--- config.mk ---
export PLATFORM = ihp-sg13g2
export DESIGN_NAME = anim_screen_sequencer
export DESIGN_NICKNAME = d
export VERILOG_FILES = /design/src/rtl/anim_screen_sequencer.sv
export SDC_FILE = /design/constraint.sdc
export NUM_CORES = 1
export LEC_CHECK = 0
export BUFFER_PORTS_ARGS = -buffer_cell sg13g2_buf_2
export CORE_MARGIN = 22
export CORE_UTILIZATION = 62
export CTS_CLUSTER_SIZE = 7
export DETAILED_ROUTE_END_ITERATION = 10
export PLACE_DENSITY = 0.95
export SLEW_MARGIN = 20
export SYNTH_ARGS = -nofsm -noshare
export SYNTH_HDL_FRONTEND = slang
export SYNTH_SLANG_ARGS = --single-unit
--- constraint.sdc ---
create_clock -name clk -period 2.3 [get_ports clk]
set_input_delay 0.345 -clock clk [delete_from_list [all_inputs] [get_ports clk]]
set_output_delay 0.345 -clock clk [all_outputs]
set_load 0.01 [all_outputs]
--- src/rtl/anim_screen_sequencer.sv ---
// Frame-by-frame animation sequencer: sweeps every pixel of a frame for plotting, holds, then advances.
// Define ANIM_SEQ_CLEAR_EN to insert a black clearing sweep before each frame's draw sweep.
module anim_screen_sequencer #(
  parameter int NUM_FRAMES  = 3,
  parameter int FRAME_W     = 160,
  parameter int FRAME_H     = 120,
  parameter int HOLD_CYCLES = 12500000,
  parameter int X_W         = 8,
  parameter int Y_W         = 7,
  parameter int F_W         = 2,
  parameter int A_W         = 15
) (
  input  logic           clk,
  input  logic           resetn,
  input  logic           start,
  input  logic           userCont,
  input  logic           loopMode,
  output logic [X_W-1:0] x,
  output logic [Y_W-1:0] y,
  output logic [A_W-1:0] romAddr,
  output logic [F_W-1:0] frameSel,
  output logic           plot,
  output logic           black,
  output logic           busy,
  output logic           frameStart,
  output logic           done
);

  localparam int H_W = (HOLD_CYCLES > 1) ? $clog2(HOLD_CYCLES) : 1;

  typedef enum logic [2:0] {
    S_IDLE, S_INIT, S_CLEAR, S_DRAW, S_HOLD, S_DONE
  } state_t;

  state_t         state_q, state_d;
  logic [X_W-1:0] x_q, x_d;
  logic [Y_W-1:0] y_q, y_d;
  logic [A_W-1:0] addr_q, addr_d;
  logic [F_W-1:0] fsel_q, fsel_d;
  logic [H_W-1:0] hold_q, hold_d;
  logic           pend_q, pend_d;
  logic           plot_q, plot_d;
  logic           busy_q, busy_d;
  logic           fstart_q, fstart_d;
  logic           done_q, done_d;
  logic           last_px, hold_tc, adv, zero_ctr;

  assign last_px = (x_q == X_W'(FRAME_W - 1)) && (y_q == Y_W'(FRAME_H - 1));
  assign hold_tc = (hold_q == H_W'(HOLD_CYCLES - 1));

  always_comb begin
    state_d  = state_q;
    x_d      = x_q;
    y_d      = y_q;
    addr_d   = addr_q;
    fsel_d   = fsel_q;
    hold_d   = hold_q;
    pend_d   = pend_q;
    adv      = 1'b0;
    zero_ctr = 1'b0;

    if (state_q != S_IDLE && userCont) pend_d = 1'b1;

    case (state_q)
      S_IDLE: begin
        if (start) begin
          state_d = S_INIT;
          fsel_d  = '0;
        end
      end
      S_INIT: begin
`ifdef ANIM_SEQ_CLEAR_EN
        state_d = S_CLEAR;
`else
        state_d = S_DRAW;
`endif
      end
`ifdef ANIM_SEQ_CLEAR_EN
      S_CLEAR: begin
        if (last_px) begin
          state_d  = S_DRAW;
          zero_ctr = 1'b1;
        end else begin
          adv = 1'b1;
        end
      end
`endif
      S_DRAW: begin
        if (last_px) begin
          state_d  = S_HOLD;
          zero_ctr = 1'b1;
        end else begin
          adv = 1'b1;
        end
      end
      S_HOLD: begin
        // A pending user request overrides the hold terminal count.
        if (pend_q || userCont) begin
          state_d = S_DONE;
        end else if (hold_tc) begin
          if (fsel_q < F_W'(NUM_FRAMES - 1)) begin
            fsel_d  = fsel_q + F_W'(1);
            state_d = S_INIT;
          end else if (loopMode) begin
            fsel_d  = '0;
            state_d = S_INIT;
          end else begin
            state_d = S_DONE;
          end
        end else begin
          hold_d = hold_q + H_W'(1);
        end
      end
      S_DONE: begin
        pend_d  = 1'b0;
        state_d = S_IDLE;
      end
      default: state_d = S_IDLE;
    endcase

    if (adv) begin
      addr_d = addr_q + A_W'(1);
      if (x_q == X_W'(FRAME_W - 1)) begin
        x_d = '0;
        y_d = y_q + Y_W'(1);
      end else begin
        x_d = x_q + X_W'(1);
      end
    end
    if (zero_ctr || state_d == S_INIT) begin
      x_d    = '0;
      y_d    = '0;
      addr_d = '0;
      hold_d = '0;
    end
  end

  // Strobes are decoded from the next state so they line up with the registered counters.
  always_comb begin
    plot_d   = (state_d == S_DRAW) || (state_d == S_CLEAR);
    busy_d   = (state_d != S_IDLE);
    fstart_d = (state_d == S_INIT);
    done_d   = (state_d == S_DONE);
  end

  always_ff @(posedge clk or negedge resetn) begin
    if (!resetn) begin
      state_q  <= S_IDLE;
      x_q      <= '0;
      y_q      <= '0;
      addr_q   <= '0;
      fsel_q   <= '0;
      hold_q   <= '0;
      pend_q   <= 1'b0;
      plot_q   <= 1'b0;
      busy_q   <= 1'b0;
      fstart_q <= 1'b0;
      done_q   <= 1'b0;
    end else begin
      state_q  <= state_d;
      x_q      <= x_d;
      y_q      <= y_d;
      addr_q   <= addr_d;
      fsel_q   <= fsel_d;
      hold_q   <= hold_d;
      pend_q   <= pend_d;
      plot_q   <= plot_d;
      busy_q   <= busy_d;
      fstart_q <= fstart_d;
      done_q   <= done_d;
    end
  end

`ifdef ANIM_SEQ_CLEAR_EN
  logic black_q, black_d;
  assign black_d = (state_d == S_CLEAR);
  always_ff @(posedge clk or negedge resetn) begin
    if (!resetn) black_q <= 1'b0;
    else         black_q <= black_d;
  end
  assign black = black_q;
`else
  assign black = 1'b0;
`endif

  assign x          = x_q;
  assign y          = y_q;
  assign romAddr    = addr_q;
  assign frameSel   = fsel_q;
  assign plot       = plot_q;
  assign busy       = busy_q;
  assign frameStart = fstart_q;
  assign done       = done_q;

endmodule

==> results of run 1 <==
==> worst paths after layout <==
kind                            start         end  slack (ps)
min in group clk             loopMode        done         270
hold reg to reg            hold_q[23]  hold_q[23]         330
max in group asynchronous      resetn  hold_q[12]        1370
setup / recovery           hold_q[10]        x[4]         350
hold / removal                 resetn  romAddr[3]         230
setup reg to reg           hold_q[10]        x[4]         350
==> sequential cells by signal (all words and copies together) (netlist names) <==
name / cells
frameSel: 2
frameStart: 1
plot: 1
pend_q: 1
hold_q: 24
x: 8
state_q: 2
romAddr: 15
busy: 1
done: 1
y: 7
==> layout by cell type, fill, tap and decap left out, types with 3 or more instances in the layout <==
cell      Yosys  final
a21oi_1      30     30
and2_1        8      8
and3_1        3      3
and4_1        4      4
buf_1         6     29
buf_2         6     41
buf_8         5     16
dfrbpq_1     63     63
inv_1        12     13
nand2_1      23     23
nand2b_1      4      4
nand3_1      13     13
nand3b_1      4      4
nand4_1      16     16
nor2_1       44     44
nor3_1       12     12
nor4_1        8      8
o21ai_1      23     23
or2_1         3      3
or3_1        19     19
xnor2_1      16     16
xor2_1       16     16
==> worst reg2reg max path, stage delays in order (launching register included) <==
cell and delay [ps]:
dfrbpq_1 230, and4_1 260, nand4_1 200, nor4_2 250, buf_1 210, a21oi_1 210, buf_1 210, or3_1 170
a21oi_1 90
==> synthesized netlist by cell type (6+ instances only) <==
library cell / instances
xor2_1: 16
buf_2: 6
nand3_1: 13
a21oi_1: 30
nand2_1: 23
xnor2_1: 16
nor3_1: 12
nand4_1: 16
nor2_1: 44
dfrbpq_1: 63
inv_1: 12
or3_1: 19
nor4_1: 8
o21ai_1: 23
and2_1: 8
buf_1: 6
==> kinds of logic after synthesis <==
family                 synth area share
AO/OA/AOI/OAI                    0.0874
XOR/XNOR                         0.0783
buffers and inverters            0.0498
flip-flops                        0.520
multiplexers                    0.00306
other                           0.00122
AND/OR/NAND/NOR                   0.260
==> where the power goes <==
part	internal, mW	switching [mW]	total, mW
Clock	0.524	0.291	0.815
Sequential	1.64	0.102	1.74
Combinational	0.142	0.182	0.324
==> per-layer routing <==
metal	up-vias	wire length, µm
Metal5	-	0
Metal4	0	296
Metal3	66	4290
Metal2	1268	5880
Metal1	1399	-
==> final cells by class <==
class / instances / area [µm²]
repair buffers: 70 / 582
multi-input cells: 253 / 2550
flip-flops and latches: 63 / 3090
clock buffers: 17 / 392
clock inverters: 1 / 5.44
inverters: 12 / 65.3
tie cells: 1 / 7.26
fillers: 384 / 2520
==> through the flow <==
step / setup slack [ps] / power (mW) / utilization / area [µm²] / instances
after global routing: 201 / 2.98 / 0.726 / 6680 / 417
after detailed placement: 415 / 2.07 / 0.683 / 6290 / 399
after floorplan: 715 / 1.91 / - / 5930 / 347
final: 350 / 2.88 / 0.726 / 6680 / 417
after CTS: 382 / 2.89 / 0.726 / 6680 / 417
after global placement: 530 / 2.05 / 0.683 / 6290 / 399
==> impl_results.md, run 1 <==
- Hold slack: 232 ps
- DIE AREA: 0.0201 mm²
- CTS Buffer Depth: 2
- IO buf count: 40
- Number of max-cap violations: 0
- Slew margin rel.: 0.821
- Metal3 Track Usage GR: 0.107
- Chip height: 142 µm
- Number of global-route vias before repair: 2662
- Antenna-violating nets left: 0
- Cell variety after synth: 31
- Clk slew on worst S/H paths: 30 ps
- Largest area contributor in the netlist: dfrbpq_1
- RSZ-0062 raised after global routing: false
- Largest stage delay, worst path: 260 ps
- PostCTS Resize Cnt: 0
- CP startpoint kind: register
- Area Overhead vs Synth: 12.6%
- Starting Density: 0.645
- Syn_nets: 352
- FMAX: 0.513 GHz
- Post-CTS setup buffer count: 0
- # diodes: 0
- Avg WL per Cell: 25.1 µm
- Sequential area share after synthesis: 0.520
- Gpl congestion: 0.510
- Starting DRT DRC Count: 243
- # rows: 25
- Slew at the pin closest to its max-slew limit: 450 ps
- Total gr overflow: 0
- Mean Syn Cell Area: 17.1 µm²
- WP depth: 8
- Max IR drop VDD: 4.60 mV
- Yosys top cell area share: 0.520
- Mapped Cells: 347
- Crit Path Class: reg2reg
- Core Region: 0.00921 mm²
- Buf/Inv on CP: 2
- Yosys reg bits: 63
- Setup Viol. Count Final: 0
- Pwr dens: 431 mW/mm²
- Overall Global Routing Usage: 0.0749
- Max-slew violations: 0
- Top_reg_cell synth: dfrbpq_1
- Synth top area cells: dfrbpq_1 52%, nor2_1 5.4%, a21oi_1 4.6%
- GRT busiest layer: Metal2
- Crit. End Element: register
- Failing checks: fanout limit
- Final hold violation count: 0
- Leakage power: 203 nW
- Total CTS buffers: 17
- Metal4 GRT Util: 0
- Largest net degree at the start of global routing: 17
- # clock sinks: 63
- CP arrival: 2140 ps
- Root Buffer: buf_4
- Required @ worst endpoint: 2490 ps
- Setup tns final: 0 ps
- Warnings from Yosys: 1
- Status: complete, but fails checks
- Crit-path leading delay family: simple AND/OR/NAND/NOR gates
- Worst-Skew Late Latency: 330 ps
- Final Critical Period: 1950 ps
- Tapcell Cnt: 0
- Fin nets: 423
- Synthesized cell area: 0.00593 mm²
- Slowest stage cell on the critical path: and4_1
- CP max FO: 8
- Period utilisation layout: 0.848
- Clock Skew: 7.90 ps
- Overall die width: 142 µm
- Remaining DRCs: 0
- Pins over their fanout limit: 1
- Worst R2R Path Depth: 8
- Vias per std cell: 6.55
- Htree depth: 4
- Metal2 Use GR: 0.205
- Share of cells above drive strength 1: 0.141
- Cell chain of the critical path: and4_1 -> nand4_1 -> nor4_2 -> buf_1 -> a21oi_1 -> buf_1 -> or3_1 -> a21oi_1
- Hold Crit Class: in2async
- IO Pins: 42
- Hold-fix buffers at CTS: 0
- WL final: 10500 µm
- Drt first pass iters: 4
- DP Wirelength: 7820 µm
- CTS tree: done
- Initial antenna violation count: 0
- First-pass GRT wire length: 16700 µm
- Vias: 2733
Note: power is estimated with default switching activity, not from simulation.
==> run 2, diff against run 1 <==
Settings changed: CORE_UTILIZATION 62 to 58, PLACE_DENSITY 0.95 to 0.91.
Clock period 2.3 ns to 1.8 ns, I/O delays scaled along.
==> run 2 against run 1 <==
  * Register-to-register slack lost 180 ps
  * First-iteration DRC count is 25% lower
  * Fmax increased by 20%
  * Critical path depth stayed put
  * Clock power rose by 28%
  * Core utilization shrank 3.9 points
  * The flow still finishes with violations (fanout limit)
  * Sequential share of layout area decreased by 0.79 points
  * Critical endpoint is now romAddr[3]
==> impl_results.md, run 2 (synthesized netlist as in run 1, its figures left out) <==
- Gpl congestion: 0.504 (-1.2%)
- Cell chain of the critical path: or2_1 -> nor4_1 -> and2_1 -> a22oi_1 -> buf_4 -> buf_1 -> or3_1 -> a21oi_1
- IO Pins: 42 (unchanged)
- CP startpoint kind: register
- Root Buffer: buf_4
- Starting Density: 0.599 (-0.0454)
- Comb pwr share: 0.115 (+0.002)
- DP Wirelength: 7860 µm (+0.54%)
- Worst R2R Path Depth: 8 (unchanged)
- Htree depth: 4 (unchanged)
- Overall Global Routing Usage: 0.0701 (-0.00481)
- Remaining DRCs: 0 (unchanged)
- Overall die width: 145 µm (+2.3%)
- Setup tns final: 0 ps (unchanged)
- Pwr dens: 542 mW/mm² (+26%)
- Core Region: 0.00991 mm² (+7.6%)
- PostCTS Resize Cnt: 0 (unchanged)
- Area of the multi-input gates: 0.00255 mm² (unchanged)
- Total gr overflow: 0 (unchanged)
- WL final: 10600 µm (+1.1%)
- Slew at the pin closest to its max-slew limit: 453 ps (+3.00 ps)
- RR Endpoint: romAddr[3]
- Commonest non-fill, non-tap cell in the layout: dfrbpq_1
- Initial antenna violation count: 0 (unchanged)
- DIE AREA: 0.0211 mm² (+4.7%)
- PnR Total Power: 3.68 mW (+28%)
- CTS tree: done
- Slowest stage cell on the critical path: nor4_1
- Clk slew on worst S/H paths: 30 ps (about the same)
- Max IR drop VDD: 6.68 mV (+45%)
- Chip height: 145 µm (+2.3%)
- Crit-path leading delay family: simple AND/OR/NAND/NOR gates
- Number of global-route vias before repair: 2728 (+2.5%)
- Largest net degree at the start of global routing: 17 (unchanged)
- Hold Crit Class: in2async
- Final Critical Period: 1630 ps (-324 ps)
- Register Area: 0.00309 mm² (unchanged)
- Clock power share: 0.283 (about the same)
- Period utilisation layout: 0.904 (+0.0557)
- CP max FO: 7 (-1)
- Slew margin rel.: 0.819 (-0.00120)
- Vias: 2800 (+2.5%)
- RSZ-0062 raised after global routing: false
- Setup Viol. Count Final: 0 (unchanged)
- Fin util: 0.686 (-0.0395)
- R2r startpoint: state_q[0]
- Largest stage delay, worst path: 400 ps (+140 ps)
- Antenna-violating nets left: 0 (unchanged)
- First-pass GRT wire length: 17000 µm (+2.0%)
- R2R setup slack: 170 ps (-180 ps)
- Worst-Skew Late Latency: 330 ps (about the same)
- Required @ worst endpoint: 2000 ps (-490 ps)
- Share of cells above drive strength 1: 0.153 (+0.0118)
- Sw power: 0.731 mW (+27%)
- Avg WL per Cell: 25.0 µm (-0.56%)
- Tapcell Cnt: 0 (unchanged)
- Worst setup margin: 174 ps (-176 ps)
- Routed length on Metal2: 5920 µm (+0.61%)
- Leakage power: 238 nW (+17%)
- Max-slew violations: 0 (unchanged)
- CP arrival: 1830 ps (-310 ps)
- Metal4 wire len: 389 µm (+31%)
- Routed length on Metal3: 4270 µm (-0.28%)
- Clock Skew: 3.75 ps (-4.15 ps)
- IO buf count: 40 (unchanged)
- Number of max-cap violations: 0 (unchanged)
- FMAX: 0.615 GHz (+20%)
- Starting DRT DRC Count: 183 (-25%)
- Most frequent cells in the layout: 63 x dfrbpq_1, 44 x nor2_1, 42 x buf_2, 30 x a21oi_1, 30 x buf_1
- Area Overhead vs Synth: 14.6%
- Reg power frac: 0.602 (-0.002)
- Buf/Inv on CP: 2 (unchanged)
- Final hold violation count: 0 (unchanged)
- Drt first pass iters: 4 (unchanged)
- # rows: 26 (+4.0%)
- Vias per std cell: 6.60 (+0.76%)
- # diodes: 0 (unchanged)
- Hold slack: 186 ps (-45.8 ps)
- Pre-CTS setup slack: 74.6 ps (-340 ps)
- Crit. End Element: register
- P_int: 2.95 mW (+28%)
- CTS Buffer Depth: 2 (unchanged)
- Fin nets: 430 (+1.7%)
- Pins over their fanout limit: 1 (unchanged)
- # clock sinks: 63 (unchanged)
- Largest register FFs: 24 (unchanged)
- Failing checks: fanout limit
- Switching Share: 0.198 (-0.00120)
- Largest Register: hold_q
- Total CTS buffers: 17 (unchanged)
- Status: complete, but fails checks
- FILL cells: 450 (+17%)
- Crit Path Class: reg2reg
-- run 2: changes by cell type in the layout (fill, tap and decap cells not counted), sizes merged --
| cell | change |
|---|---|
| buf | +7 |
-- run 2: per-layer routing --
layer	up-vias	GRT usage	share of wire
Metal5	-	0	0
Metal4	0	0	0.037
Metal3	82	0.101	0.40
Metal2	1308	0.191	0.56
Metal1	1410	-	-
-- run 2: final cells by class --
class | count | share of cell area
tie cells | 1 | 0.00107
multi-input cells | 253 | 0.374
clock buffers | 17 | 0.0576
inverters | 12 | 0.00961
flip-flops and latches | 63 | 0.454
clock inverters | 1 | 0.000800
repair buffers | 77 | 0.103
-- run 2: repair_timing --
item / CTS / global route
setup endpoints to repair: 0 / 1
setup buffers: 0 / 1
hold buffers: 0 / 0
-- run 2: worst reg2reg max path: cells and delay by family, from the launching register on --
| family | cells | stage delay [ps] |
|---|---|---|
| buffers and inverters | 2 | 250 |
| AOI/OAI and AO/OA | 2 | 150 |
| DFF | 1 | 220 |
| and+or+nand+nor | 4 | 880 |
-- run 2: power groups by stage --
| stage | Combinational, mW | Clock [mW] | Sequential (mW) |
|---|---|---|---|
| global route | 0.469 | 1.12 | 2.23 |
| floorplan | 0.201 | 0 | 2.23 |
| finish | 0.423 | 1.04 | 2.22 |
| CTS | 0.421 | 1.06 | 2.21 |
| global placement | 0.397 | 0 | 2.22 |
| detailed placement | 0.421 | 0 | 2.23 |
-- run 2: through the flow --
step | std cells | cell area (µm²)
4_1_cts | 423 | 6790
2_1_floorplan | 347 | 5930
3_5_place_dp | 405 | 6390
5_1_grt | 424 | 6800
6_report | 424 | 6800
3_3_place_gp | 405 | 6390
-- run 2: how the worst max path moves through the flow --
stage	from	end	slack (ps)	cells after the start
after floorplan	hold_q[10]	romAddr[5]	210	10
after global placement	userCont	romAddr[12]	180	8
after detailed placement	userCont	romAddr[3]	70	8
after CTS	hold_q[10]	romAddr[3]	130	7
after global routing	hold_q[0]	hold_q[21]	40	7
final	state_q[0]	romAddr[3]	170	8
==> run 3, diff against run 2 <==
Settings changed: BUFFER_PORTS_ARGS -buffer_cell sg13g2_buf_2 to -buffer_cell sg13g2_buf_4.
==> run 3 against run 2 <==
  * The run still ends with fanout limit unresolved
  * Count of clock-buffer cells in the layout stayed put
  * Sequential share of layout area is 1.4 points lower
  * Combinational power is 17% higher
  * Worst hold slack worse by 42 ps
  * Via count is 2.5% lower
  * Flip-flop and latch count stayed put
  * Die area stayed put
  * Critical endpoint is now romAddr[4]
  * Highest routed layer unchanged
==> impl_results.md, run 3 (synthesized netlist as in run 1, its figures left out) <==
- Buf/Inv on CP: 1 (-1)
- Hold slack: 144 ps (-42.5 ps)
- Vias per std cell: 6.36 (-3.6%)
- Share of cells above drive strength 1: 0.154 (+0.000544)
- CTS Buffer Depth: 2 (unchanged)
- DIE AREA: 0.0211 mm² (unchanged)
- Avg WL per Cell: 24.3 µm (-2.6%)
- Fin nets: 435 (+1.2%)
- WL final: 10400 µm (-1.4%)
- Leakage power: 228 nW (-4.0%)
- Dpl cell area: 0.00660 mm² (+3.2%)
- Crit. End Element: register
- Worst-Skew Late Latency: 330 ps (about the same)
- Drt first pass iters: 4 (unchanged)
- R2r startpoint: hold_q[10]
- Required @ worst endpoint: 2010 ps (about the same)
- Vias: 2730 (-2.5%)
- Final hold violation count: 0 (unchanged)
- Htree depth: 4 (unchanged)
- WP depth: 7 (-1)
- PnR Total Power: 3.76 mW (+2.0%)
- # clock sinks: 63 (unchanged)
- Total gr overflow: 0 (unchanged)
- Starting DRT DRC Count: 122 (-33%)
- Period utilisation layout: 0.954 (+0.0502)
- Slew at the pin closest to its max-slew limit: 294 ps (-159 ps)
- RSZ-0062 raised after global routing: false
- Largest register FFs: 24 (unchanged)
- Largest net degree at the start of global routing: 17 (unchanged)
- Routed length on Metal2: 5840 µm (-1.3%)
- CP startpoint kind: register
- IO buf count: 40 (unchanged)
- Switching Share: 0.196 (-0.00217)
- Max-slew violations: 0 (unchanged)
- Clk slew on worst S/H paths: 30 ps (about the same)
- CP arrival: 1920 ps (+90 ps)
- Placed cell count: 408 (+0.74%)
- Setup tns final: 0 ps (unchanged)
- Pwr dens: 535 mW/mm² (-1.2%)
- Crit. Startpoint: hold_q[10]
- Gpl congestion: 0.509 (+0.93%)
- Initial antenna violation count: 0 (unchanged)
- IO Pins: 42 (unchanged)
- Overall die width: 145 µm (unchanged)
- Most frequent cells in the layout: 63 x dfrbpq_1, 44 x nor2_1, 42 x buf_4, 34 x buf_1, 30 x a21oi_1
- Root Buffer: buf_4
- Clock power share: 0.275 (-0.008)
- Total CTS buffers: 17 (unchanged)
- Chip height: 145 µm (unchanged)
- Fin util: 0.709 (+0.0223)
- Hold-fix buffers at CTS: 0 (unchanged)
- CTS tree: done
- Cell chain of the critical path: and4_1 -> nand4_1 -> nor4_2 -> a21oi_1 -> buf_1 -> or3_1 -> a21oi_1
- Crit-path leading delay family: simple AND/OR/NAND/NOR gates
- Area Overhead vs Synth: 18.3%
- Slowest stage cell on the critical path: a21oi_1
- Worst setup margin: 83.4 ps (-90.3 ps)
- Pins over their fanout limit: 1 (unchanged)
- Failing checks: fanout limit
- Commonest non-fill, non-tap cell in the layout: dfrbpq_1
- Antenna-violating nets left: 0 (unchanged)
- Sw power: 0.738 mW (+0.89%)
- Final Critical Period: 1720 ps (+90.3 ps)
- # diodes: 0 (unchanged)
- Finished Layout Cells: 429 (+1.2%)
- Post-route cell area: 0.00702 mm² (+3.3%)
- R2R setup slack: 80 ps (-90 ps)
- FMAX: 0.583 GHz (-5.3%)
- Reg power frac: 0.593 (-0.009)
- RR Endpoint: romAddr[4]
- Largest Register: hold_q
- Core Region: 0.00991 mm² (unchanged)
- Setup Viol. Count Final: 0 (unchanged)
- Tapcell Cnt: 0 (unchanged)
- DP Wirelength: 7900 µm (+0.51%)
- Slew margin rel.: 0.883 (+0.0635)
- Starting Density: 0.599 (unchanged)
- Max IR drop VDD: 5.94 mV (-11%)
- Remaining DRCs: 0 (unchanged)
- Metal4 wire len: 445 µm (+14%)
- Status: complete, but fails checks
- Comb pwr share: 0.131 (+0.016)
- Routed length on Metal3: 4140 µm (-3.1%)
- Pre-CTS setup slack: 91.0 ps (+16.4 ps)
- P_int: 3.02 mW (+2.3%)
- # rows: 26 (unchanged)
- Number of global-route vias before repair: 2624 (-3.8%)
- Hold Crit Class: in2async
- Number of max-cap violations: 0 (unchanged)
- Largest stage delay, worst path: 270 ps (-130 ps)
- First-pass GRT wire length: 16300 µm (-4.4%)
- Crit Path Class: reg2reg
- Worst R2R Path Depth: 7 (-1)
- CP max FO: 7 (unchanged)
- Clock Skew: 2.27 ps (-1.49 ps)
- Overall Global Routing Usage: 0.0679 (-0.00221)
- Crit path top cell by count: a21oi_1
==> run 3: area by class of cell <==
class	instances	area (µm²)
clock buffers	17	392
repair buffers	82	920
inverters	12	65.3
multi-input cells	253	2550
tie cells	1	7.26
fillers	444	2880
flip-flops and latches	63	3090
clock inverters	1	5.44
==> run 3: worst max-delay path by stage <==
stage | end | slack, ps
2_1_floorplan | romAddr[5] | 210
3_3_place_gp | romAddr[5] | 170
3_5_place_dp | romAddr[2] | 90
4_1_cts | romAddr[2] | 80
5_1_grt | romAddr[4] | 5
6_report | romAddr[4] | 80
==> run 3: power by group through the flow <==
stage / Sequential, mW / Combinational, mW / Clock [mW]
final: 2.23 / 0.494 / 1.03
after CTS: 2.23 / 0.485 / 1.05
after floorplan: 2.23 / 0.201 / 0
after global routing: 2.24 / 0.541 / 1.11
after detailed placement: 2.24 / 0.479 / 0
after global placement: 2.23 / 0.456 / 0
==> run 3: timing repair <==
item | 4_1_cts | 5_1_grt
setup buffers | 0 | 3
setup endpoints to repair | 0 | 7
gates resized for setup | 0 | 0
==> run 3: layer usage <==
metal   GRT usage  up-vias  part of all wire
Metal5          0        -                 0
Metal4          0        0             0.043
Metal3     0.0946       83              0.40
Metal2      0.189     1231              0.56
Metal1          -     1416                 -
